<file path="src/rtl/fetch_queue.sv">
// fetch_queue: instruction fetch stage feeding the execute/control unit.
// Ports: clk, reset (async, active-high); imem_addr/imem_data to the
//   instruction memory; out_valid/out_ready/out_instr/out_pc handshake
//   to the consumer; redirect_valid/redirect_pc from downstream; count
//   (occupancy) and fetch_stopped (halt queued) status.
module fetch_queue #(
    parameter int DEPTH   = 4,
    parameter int ADDR_W  = 8,
    parameter int INSTR_W = 16
) (
    input  logic                       clk,
    input  logic                       reset,
    output logic [ADDR_W-1:0]          imem_addr,
    input  logic [INSTR_W-1:0]         imem_data,
    output logic                       out_valid,
    input  logic                       out_ready,
    output logic [INSTR_W-1:0]         out_instr,
    output logic [ADDR_W-1:0]          out_pc,
    input  logic                       redirect_valid,
    input  logic [ADDR_W-1:0]          redirect_pc,
    output logic [$clog2(DEPTH+1)-1:0] count,
    output logic                       fetch_stopped
);

    localparam int PTR_W = (DEPTH > 1) ? $clog2(DEPTH) : 1;
    localparam int CNT_W = $clog2(DEPTH + 1);
    localparam logic [CNT_W-1:0] FULL_CNT = CNT_W'(DEPTH);

    logic [INSTR_W-1:0] q_instr [DEPTH];
    logic [ADDR_W-1:0]  q_pc    [DEPTH];

    logic [ADDR_W-1:0] fetch_pc;
    logic [PTR_W-1:0]  head;
    logic [PTR_W-1:0]  tail;
    logic              pop;
    logic              push;
    logic              is_halt;

    assign imem_addr = fetch_pc;
    assign out_valid = (count != '0);
    assign pop       = out_valid & out_ready;
    // A full queue can still accept a word when the head leaves this cycle.
    assign push      = !fetch_stopped && !redirect_valid &&
                       ((count < FULL_CNT) || pop);
    assign is_halt   = (imem_data[INSTR_W-1 -: 4] == 4'hF);

    assign out_instr = out_valid ? q_instr[head] : '0;
    assign out_pc    = out_valid ? q_pc[head]    : '0;

    // Storage needs no reset: it is masked by count until written.
    always_ff @(posedge clk) begin
        if (push) begin
            q_instr[tail] <= imem_data;
            q_pc[tail]    <= fetch_pc;
        end
    end

    always_ff @(posedge clk or posedge reset) begin
        if (reset) begin
            fetch_pc      <= '0;
            head          <= '0;
            tail          <= '0;
            count         <= '0;
            fetch_stopped <= 1'b0;
        end else if (redirect_valid) begin
            fetch_pc      <= redirect_pc;
            head          <= '0;
            tail          <= '0;
            count         <= '0;
            fetch_stopped <= 1'b0;
        end else begin
            if (push) begin
                tail     <= tail + PTR_W'(1);
                fetch_pc <= fetch_pc + ADDR_W'(1);
                if (is_halt) begin
                    fetch_stopped <= 1'b1;
                end
            end
            if (pop) begin
                head <= head + PTR_W'(1);
            end
            unique case ({push, pop})
                2'b10:   count <= count + CNT_W'(1);
                2'b01:   count <= count - CNT_W'(1);
                default: count <= count;
            endcase
        end
    end

endmodule

</file>
<file path="config.mk">
export PLATFORM = ihp-sg13g2
export DESIGN_NAME = fetch_queue
export DESIGN_NICKNAME = d
export VERILOG_FILES = /design/src/rtl/fetch_queue.sv
export SDC_FILE = /design/constraint.sdc
export NUM_CORES = 1
export LEC_CHECK = 0
export ABC_AREA = 1
export BUFFER_PORTS_ARGS = -buffer_cell sg13g2_buf_2
export CAP_MARGIN = 30
export CORE_ASPECT_RATIO = 1.25
export CORE_MARGIN = 20
export CORE_UTILIZATION = 25
export CTS_CLUSTER_SIZE = 7
export DETAILED_ROUTE_END_ITERATION = 10
export PLACE_DENSITY = 0.47
export SLEW_MARGIN = 0
export SYNTH_ARGS = -nofsm -noshare
export SYNTH_HDL_FRONTEND = slang
export SYNTH_SLANG_ARGS = --single-unit
</file>
<file path="constraint.sdc">
create_clock -name clk -period 1.6 [get_ports clk]
set_input_delay 0.32 -clock clk [delete_from_list [all_inputs] [get_ports clk]]
set_output_delay 0.32 -clock clk [all_outputs]
set_load 0.05 [all_outputs]
</file>
==> flow_summary.ini, run 1 <==
[cts]
cts_tree = built
clockBufferDepth = 2
clock_latency_ps = 300
path_clk_slew_ps = 30
cts_hold_buffers = 0
cts_buffers = 17
root_buffer = buf_8
cts.sinks = 112
cts-htree-levels = 4

[critical_path]
crit_arrival_ps = 1180
path_max_fanout = 8
required_ps = 1280
critPathTopFamily = buffers and inverters
slowest_stage = dfrbpq_1
critPathCaptureType = output port
worstSetupPathType = register to output port
cpPeakStageDelay_ps = 170
crit_chain = inv_1 > buf_4 > buf_4 > nand3_1 > a21oi_1 > buf_4
crit_path_frequent_cell = buf_4
critPathLaunchType = register
cp_num_buf_inv = 4

[power]
powerDensity_nw_per_um2 = 916
p_leak_nw = 1800
peakVddDrop_mv = 10.1

[sta]
relSlewSlack = 0.892
fin_crit_sh = 0.938
max_freq_mhz = 666
min_period_ps = 1500
finClkSkew_ps = 6.55
drv_fanout = 1
setup_viol = 0
drv_slew = 0
hold_viol_final = 0
rsz0062_at_grt = yes
tightest_slew_ps = 271

[layout]
multiInputGateArea_um2 = 3610
seq_area_um2 = 5490
final_cell_area_um2 = 12400
drive_above_1_share = 0.144
fin_nets = 870
final_util = 0.308
diodes = 0
fill_cells = 2733
syn_to_final_growth_pct = 21.1

[grt]
grt_overflow = 0
grt_max_degree = 17
antenna_found_initial = 0
grt_use_total = 0.0467
grt_pass1_vias = 4798
grt_pass1_wl_um = 31000

[synth]
synthFlopType = dfrbpq_1
syn_avg_cell_area_um2 = 16.1
syn_inst = 637
synth_area_leader_cell = dfrbpq_1
netlist_area_um2 = 10200
synth_area_leaders = dfrbpq_1, o21ai_1, nand2_1, a21oi_1, nand2b_1
synth_cell_type_count = 23
synth_seq_cells = 112
synth.most_common_cell = o21ai_1
yosysTopAreaCellShare = 0.536
synth_warnings = 1
ys_seq_area_frac = 0.536
synth_commonest_cells = o21ai_1, nand2_1, dfrbpq_1

[routing]
vias_per_cell = 5.39
finalWirelength_um = 19700
dr.max_layer_used = Metal5
wl_metal2_um = 10400
metal4WireLength_um = 148
drtPass1Iterations = 4
metal3WireLength_um = 9120
wl_per_cell_um = 23.4
drt_iter0_drc = 125
drc = 0
dr_total_vias = 4530
postRouteAntennaNets = 0

[floorplanning]
start_util = 0.254
dieHeight_um = 266
rows = 59
tap_cells = 0
ios = 65
die_area_um2 = 58800
fp.dieW_um = 221
fp.coreArea_um2 = 40300

[status]
status = finished with violations
violations = max-fanout violations

[placed_design]
hpwl_um = 15200
numPortBuffers = 64
finalWeightedCongestion = 0.512
place_area_um2 = 11300

[worst_hold_path]
hp-class = input port to register

[run]
drv_cap = 0
worst reg2reg max path: cells and delay by family, from the launching register on:
| kind | cells | stage delay (ps) |
|---|---|---|
| simple gates | 3 | 290 |
| compound gates | 1 | 120 |
| buf+inv | 3 | 420 |
| flops | 1 | 200 |
timing repair:
item | 4_1_cts | 5_1_grt
setup buffers | 0 | 3
gates resized for setup | 30 | 30
hold endpoints to repair | 0 | 0
pin swaps | 0 | 1
setup endpoints to repair | 23 | 24
placed cells by master, fill, tap and decap left out, drive strengths merged:
| cell | n |
|---|---|
| o21ai | 129 |
| nor2 | 6 |
| nand2b | 51 |
| xnor2 | 3 |
| inv | 64 |
| a22oi | 6 |
| nand3 | 38 |
| nand4 | 4 |
| nor2b | 1 |
| nand2 | 120 |
| dfrbpq | 112 |
| a21oi | 52 |
| a221oi | 1 |
| nor3 | 3 |
| buf | 154 |
| tiehi | 96 |
where the power goes:
| group | switching [mW] | internal (mW) | total [mW] |
|---|---|---|---|
| logic | 1.95 | 1.28 | 3.22 |
| registers | 0.382 | 5.44 | 5.82 |
| clock network | 0.806 | 1.50 | 2.31 |
registers in the layout (all words and copies together), names as in the netlist:
register	cells
q_instr	64
q_pc	32
imem_addr	8
count	3
head	2
tail	2
fetch_stopped	1
worst paths after layout:
kind	from	to	slack, ps	cells past startpoint
setup / recovery	head[1]$_DFFE_PP0P_	out_instr[13]	100	6
hold / removal	redirect_pc[1]	imem_addr[1]$_DFFE_PP0P_	220	3
setup reg to reg	fetch_stopped$_DFFE_PP0P_	q_instr[0][11]$_DFFE_PP_	430	7
hold reg to reg	q_instr[0][7]$_DFFE_PP_	q_instr[0][7]$_DFFE_PP_	290	2
max in group asynchronous	reset	head[0]$_DFFE_PP0P_	1050	3
min in group asynchronous	reset	imem_addr[4]$_DFFE_PP0P_	280	2
final cells by class:
class	count	share of cell area
repair buffers	137	0.119
inverters	64	0.0296
tie cells	96	0.0562
flip-flops and latches	112	0.443
clock buffers	17	0.0605
multi-input cells	414	0.291
per-layer routing:
layer,vias up,GRT usage
Metal1,2484,-
Metal4,4,0
Metal2,2016,0.112
Metal3,26,0.0778
Metal5,-,0
kinds of logic (layout without fill, tap and decap cells):
| kind of cell | count (synthesis) | after routing | synth area share |
|---|---|---|---|
| AOI/OAI and AO/OA | 188 | 188 | 0.168 |
| xor gates and xnor gates | 3 | 3 | 0.00426 |
| buffers and inverters | 110 | 218 | 0.113 |
| DFF | 112 | 112 | 0.536 |
| other | 1 | 96 | 0.000709 |
| and+or+nand+nor | 223 | 223 | 0.177 |
metrics by stage:
| step | setup TNS, ps | hold WS [ps] | power, mW | cells | setup slack [ps] |
|---|---|---|---|---|---|
| floorplan | 0 | 264 | 8.00 | 732 | 21.1 |
| global placement | 0 | 274 | 8.83 | 820 | 176 |
| detailed placement | 0 | 279 | 8.85 | 820 | 134 |
| CTS | -2.27 | 206 | 11.3 | 837 | -2.27 |
| global route | -22.5 | 206 | 12.0 | 840 | -11.4 |
| finish | 0 | 220 | 11.4 | 840 | 98.5 |
No activity file was read; power rests on OpenSTA's default activity.
==> run 2, diff against run 1 <==
- CELL_PAD_IN_SITES_DETAIL_PLACEMENT: default -> 0
- CELL_PAD_IN_SITES_GLOBAL_PLACEMENT: default -> 1
- PLACE_DENSITY: 0.47 -> 0.54
==> run 2 against run 1 <==
Non-clock buffer count rose by 8. Sequential share of layout area fell by 0.69 points. Register-to-register slack improved by 20 ps. Critical path depth rose by 2. Maximum frequency fell by 1.8%. The run still ends with max-fanout violations unresolved. Global-route usage rose by 0.13 points.
==> flow_summary.ini, run 2 (synthesized netlist as in run 1, its figures left out) <==
[status]
status = finished with violations
violations = max-fanout violations

[grt]
grt_overflow = 0
grt_max_degree = 17
grt_pass1_wl_um = 31400
grt_use_total = 0.0480
grt_pass1_vias = 4854
antenna_found_initial = 0

[floorplanning]
fp.coreArea_um2 = 40300
die_area_um2 = 58800
rows = 59
tap_cells = 0
dieHeight_um = 266
fp.dieW_um = 221
start_util = 0.254
ios = 65

[critical_path]
worstReg2RegEnd = count[2]$_DFFE_PP0P_
critPathCaptureType = output port
r2r_cells = 9
reg2reg_from = fetch_stopped$_DFFE_PP0P_
worstSetupPathType = register to output port
r2r_setup_slack_ps = 450
path_max_fanout = 8
critPathLaunchType = register
endpoint = out_instr[8]
crit_arrival_ps = 1210
startpoint = head[0]$_DFFE_PP0P_
required_ps = 1280

[sta]
fin_crit_sh = 0.955
relSlewSlack = 0.909
finClkSkew_ps = 16.5
min_period_ps = 1530
tightest_slew_ps = 227
drv_slew = 0
max_freq_mhz = 654
setup_tns_ps = 0
rsz0062_at_grt = yes
whs_ps = 192
setup_viol = 0
hold_viol_final = 0
drv_fanout = 1

[cts]
cts_hold_buffers = 0
cts.sinks = 112
cts-htree-levels = 4
cts_tree = built
clockBufferDepth = 2
clock_latency_ps = 310
cts_buffers = 17
root_buffer = buf_8
path_clk_slew_ps = 30

[layout]
mostFrequentLayoutCell = o21ai_1
fill_cells = 2737
largest_register = q_instr
layout_common_cells = o21ai_1, nand2_1, dfrbpq_1
drive_above_1_share = 0.152
syn_to_final_growth_pct = 23.1
fin_nets = 878
final_util = 0.313
diodes = 0
largest_reg_flops = 64

[placed_design]
hpwl_um = 15500
finalWeightedCongestion = 0.508
numPortBuffers = 64

[routing]
vias_per_cell = 5.31
finalWirelength_um = 20000
wl_per_cell_um = 23.6
drtPass1Iterations = 4
postRouteAntennaNets = 0
drc = 0
drt_iter0_drc = 117
dr_total_vias = 4499

[power]
totalPowerFinal_mw = 11.7
powerDensity_nw_per_um2 = 927
p_leak_nw = 1790
peakVddDrop_mv = 10.1

[worst_hold_path]
hp-class = input port to register

[run]
drv_cap = 0
[run 2: worst min-delay path by stage]
| stage | startpoint | endpoint | slack [ps] | cells past startpoint |
|---|---|---|---|---|
| global route | redirect_pc[1] | imem_addr[1]$_DFFE_PP0P_ | 120 | 3 |
| floorplan | q_instr[0][4]$_DFFE_PP_ | q_instr[0][4]$_DFFE_PP_ | 260 | 2 |
| CTS | redirect_pc[1] | imem_addr[1]$_DFFE_PP0P_ | 180 | 3 |
| global placement | q_instr[0][2]$_DFFE_PP_ | q_instr[0][2]$_DFFE_PP_ | 280 | 2 |
| finish | redirect_pc[1] | imem_addr[1]$_DFFE_PP0P_ | 190 | 3 |
| detailed placement | q_instr[1][5]$_DFFE_PP_ | q_instr[1][5]$_DFFE_PP_ | 280 | 2 |
[run 2: power breakdown]
| part | switching, mW | total (mW) | internal, mW |
|---|---|---|---|
| Clock | 0.795 | 2.30 | 1.50 |
| Combinational | 2.03 | 3.55 | 1.52 |
| Sequential | 0.388 | 5.83 | 5.44 |
| Total | 3.22 | 11.7 | 8.46 |
[run 2: timing repair]
| item | CTS | global route |
|---|---|---|
| setup buffers | 1 | 3 |
| pin swaps | 1 | 3 |
| endpoints found under the setup margin | 24 | 24 |
| gates resized for setup | 23 | 65 |
[run 2: cell type report]
type                       count  area [um^2]  area share
sequential                   112         5490       0.436
multi-input combinational    414         3670       0.292
timing repair buffer         145         1620       0.128
clock buffer                  17          749      0.0595
tie                           96          697      0.0553
inverter                      64          367      0.0291
[run 2: critical path, cell delays in order (launching register included)]
cell and delay, ps:
dfrbpq_1 180, inv_1 60, buf_8 100, buf_8 90, buf_2 100, a21oi_1 80
o21ai_1 60, a21oi_1 120, buf_8 120
[run 2: layer usage]
layer | GRT usage | wire length (um) | vias to the layer above
Metal5 | 0 | 0 | -
Metal4 | 0 | 155 | 0
Metal3 | 0.0819 | 9230 | 27
Metal2 | 0.113 | 10700 | 1970
Metal1 | - | - | 2502
[run 2: stage by stage]
stage               area (um^2)  std cells  setup WS (ps)
floorplan                 10900        732           21.1
global placement          11300        827            102
detailed placement        11300        827            123
CTS                       12200        845          -19.3
global route              12600        848          -8.25
finish                    12600        848           71.3
==> run 3, diff against run 2 <==
- CTS_BUF_LIST: default -> sg13g2_buf_8 sg13g2_buf_16
- PLACE_DENSITY: 0.54 -> 0.47
==> run 3 against run 2 <==
The run still ends with max-fanout violations unresolved. Die area is the same. Design area shrank 1.3%. Count of clock-buffer cells in the layout is the same. Via count grew 2.2%. Critical path depth shrank 2. Largest power group unchanged.
==> flow_summary.ini, run 3 (synthesized netlist as in run 1, its figures left out) <==
[layout]
final_cell_count_no_fill = 842
syn_to_final_growth_pct = 21.4
fin_nets = 872
fill_cells = 2749
diodes = 0
layout_common_cells = o21ai_1, nand2_1, dfrbpq_1
final_cell_area_um2 = 12400
mostFrequentLayoutCell = o21ai_1
largest_register = q_instr
final_util = 0.309
multiInputGateArea_um2 = 3640
largest_reg_flops = 64
drive_above_1_share = 0.151
seq_area_um2 = 5490

[sta]
finClkSkew_ps = 3.31
relSlewSlack = 0.910
hold_viol_final = 0
setup_viol = 0
fin_ws_ps = 98.4
rsz0062_at_grt = yes
min_period_ps = 1500
fin_crit_sh = 0.938
max_freq_mhz = 666
drv_fanout = 1
tightest_slew_ps = 227
drv_slew = 0

[grt]
grt_overflow = 0
grt_use_total = 0.0490
antenna_found_initial = 0
grt_pass1_wl_um = 32200
grt_pass1_vias = 4832
grt_max_degree = 17

[routing]
postRouteAntennaNets = 0
drtPass1Iterations = 4
drt_iter0_drc = 158
finalWirelength_um = 20900
dr_total_vias = 4598
wl_per_cell_um = 24.8
vias_per_cell = 5.46
drc = 0

[floorplanning]
die_area_um2 = 58800
rows = 59
tap_cells = 0
dieHeight_um = 266
fp.coreArea_um2 = 40300
start_util = 0.254
ios = 65
fp.dieW_um = 221

[power]
internal_power_mw = 8.33
p_switching_mw = 3.22
clockPowerShare = 0.200
powerDensity_nw_per_um2 = 930
combPwrFrac = 0.294
swShare = 0.279
p_leak_nw = 1790
pwr-share-seq = 0.506
peakVddDrop_mv = 12.0

[critical_path]
crit_chain = inv_2 > buf_8 > buf_2 > nand3_1 > a21oi_1 > buf_8
r2r_cells = 9
critPathTopFamily = buffers and inverters
worstSetupPathType = register to output port
cpPeakStageDelay_ps = 190
slowest_stage = dfrbpq_1
crit_path_frequent_cell = buf_8
critPathLaunchType = register
required_ps = 1280
critPathCaptureType = output port
cp.depth = 6
crit_arrival_ps = 1180
cp_num_buf_inv = 4
path_max_fanout = 8

[worst_hold_path]
hold_depth = 3
hp-class = input port to register

[cts]
clockBufferDepth = 2
cts_hold_buffers = 0
cts.sinks = 112
path_clk_slew_ps = 30
root_buffer = buf_8
cts-htree-levels = 4
cts_buffers = 17
clock_latency_ps = 300
cts_tree = built

[placed_design]
place_area_um2 = 11300
numPortBuffers = 64
hpwl_um = 16000
dp_slack_ps = 185
dp_cells = 824
finalWeightedCongestion = 0.510

[status]
violations = max-fanout violations
status = finished with violations

[run]
drv_cap = 0
-- run 3: cell types whose count changed in the layout (fill, tap and decap cells not counted), sizes merged --
cell,change
buf,-6
-- run 3: worst paths after layout --
| check | end | slack (ps) | startpoint |
|---|---|---|---|
| min reg2reg | q_pc[0][5]$_DFFE_PP_ | 280 | q_pc[0][5]$_DFFE_PP_ |
| min | imem_addr[1]$_DFFE_PP0P_ | 210 | redirect_pc[1] |
| max | out_pc[6] | 100 | head[1]$_DFFE_PP0P_ |
| max reg2reg | count[2]$_DFFE_PP0P_ | 420 | count[2]$_DFFE_PP0P_ |
| min in group asynchronous | tail[1]$_DFFE_PP0P_ | 350 | reset |
| max in group asynchronous | imem_addr[4]$_DFFE_PP0P_ | 990 | reset |
-- run 3: layout make-up --
class | count | area share
flip-flops and latches | 112 | 0.442
multi-input cells | 414 | 0.293
repair buffers | 139 | 0.120
clock buffers | 17 | 0.0603
tie cells | 96 | 0.0561
inverters | 64 | 0.0289
-- run 3: tightest hold or removal path, cell delays in order --
cell	delay, ps
buf_2	60
inv_1	30
a221oi_1	70
-- run 3: metal layers --
layer	global-route usage	up-vias	wire length, um
Metal1	-	2494	-
Metal2	0.118	2072	11400
Metal4	0	2	182
Metal5	0	-	7
Metal3	0.0819	30	9340
-- run 3: through the flow --
step	power [mW]	hold WS, ps	TNS [ps]
3_3_place_gp	8.86	275	0
2_1_floorplan	8.00	264	0
6_report	11.6	211	0
3_5_place_dp	8.90	279	0
4_1_cts	11.5	187	0
5_1_grt	12.2	183	-93.0
-- run 3: repair_timing --
| item | CTS | global route |
|---|---|---|
| endpoints found under the hold margin | 0 | 0 |
| pin swaps | 2 | 2 |
| setup endpoints to repair | 23 | 23 |
| gates resized for setup | 39 | 35 |
| setup buffers | 1 | 0 |
-- run 3: power by group through the flow --
stage               combinational [mW]  clock [mW]  sequential (mW)
floorplan                         2.15           0             5.85
global placement                  3.00           0             5.87
detailed placement                3.01           0             5.89
CTS                               3.26        2.39             5.86
global route                      3.77        2.48             5.94
finish                            3.40        2.31             5.85
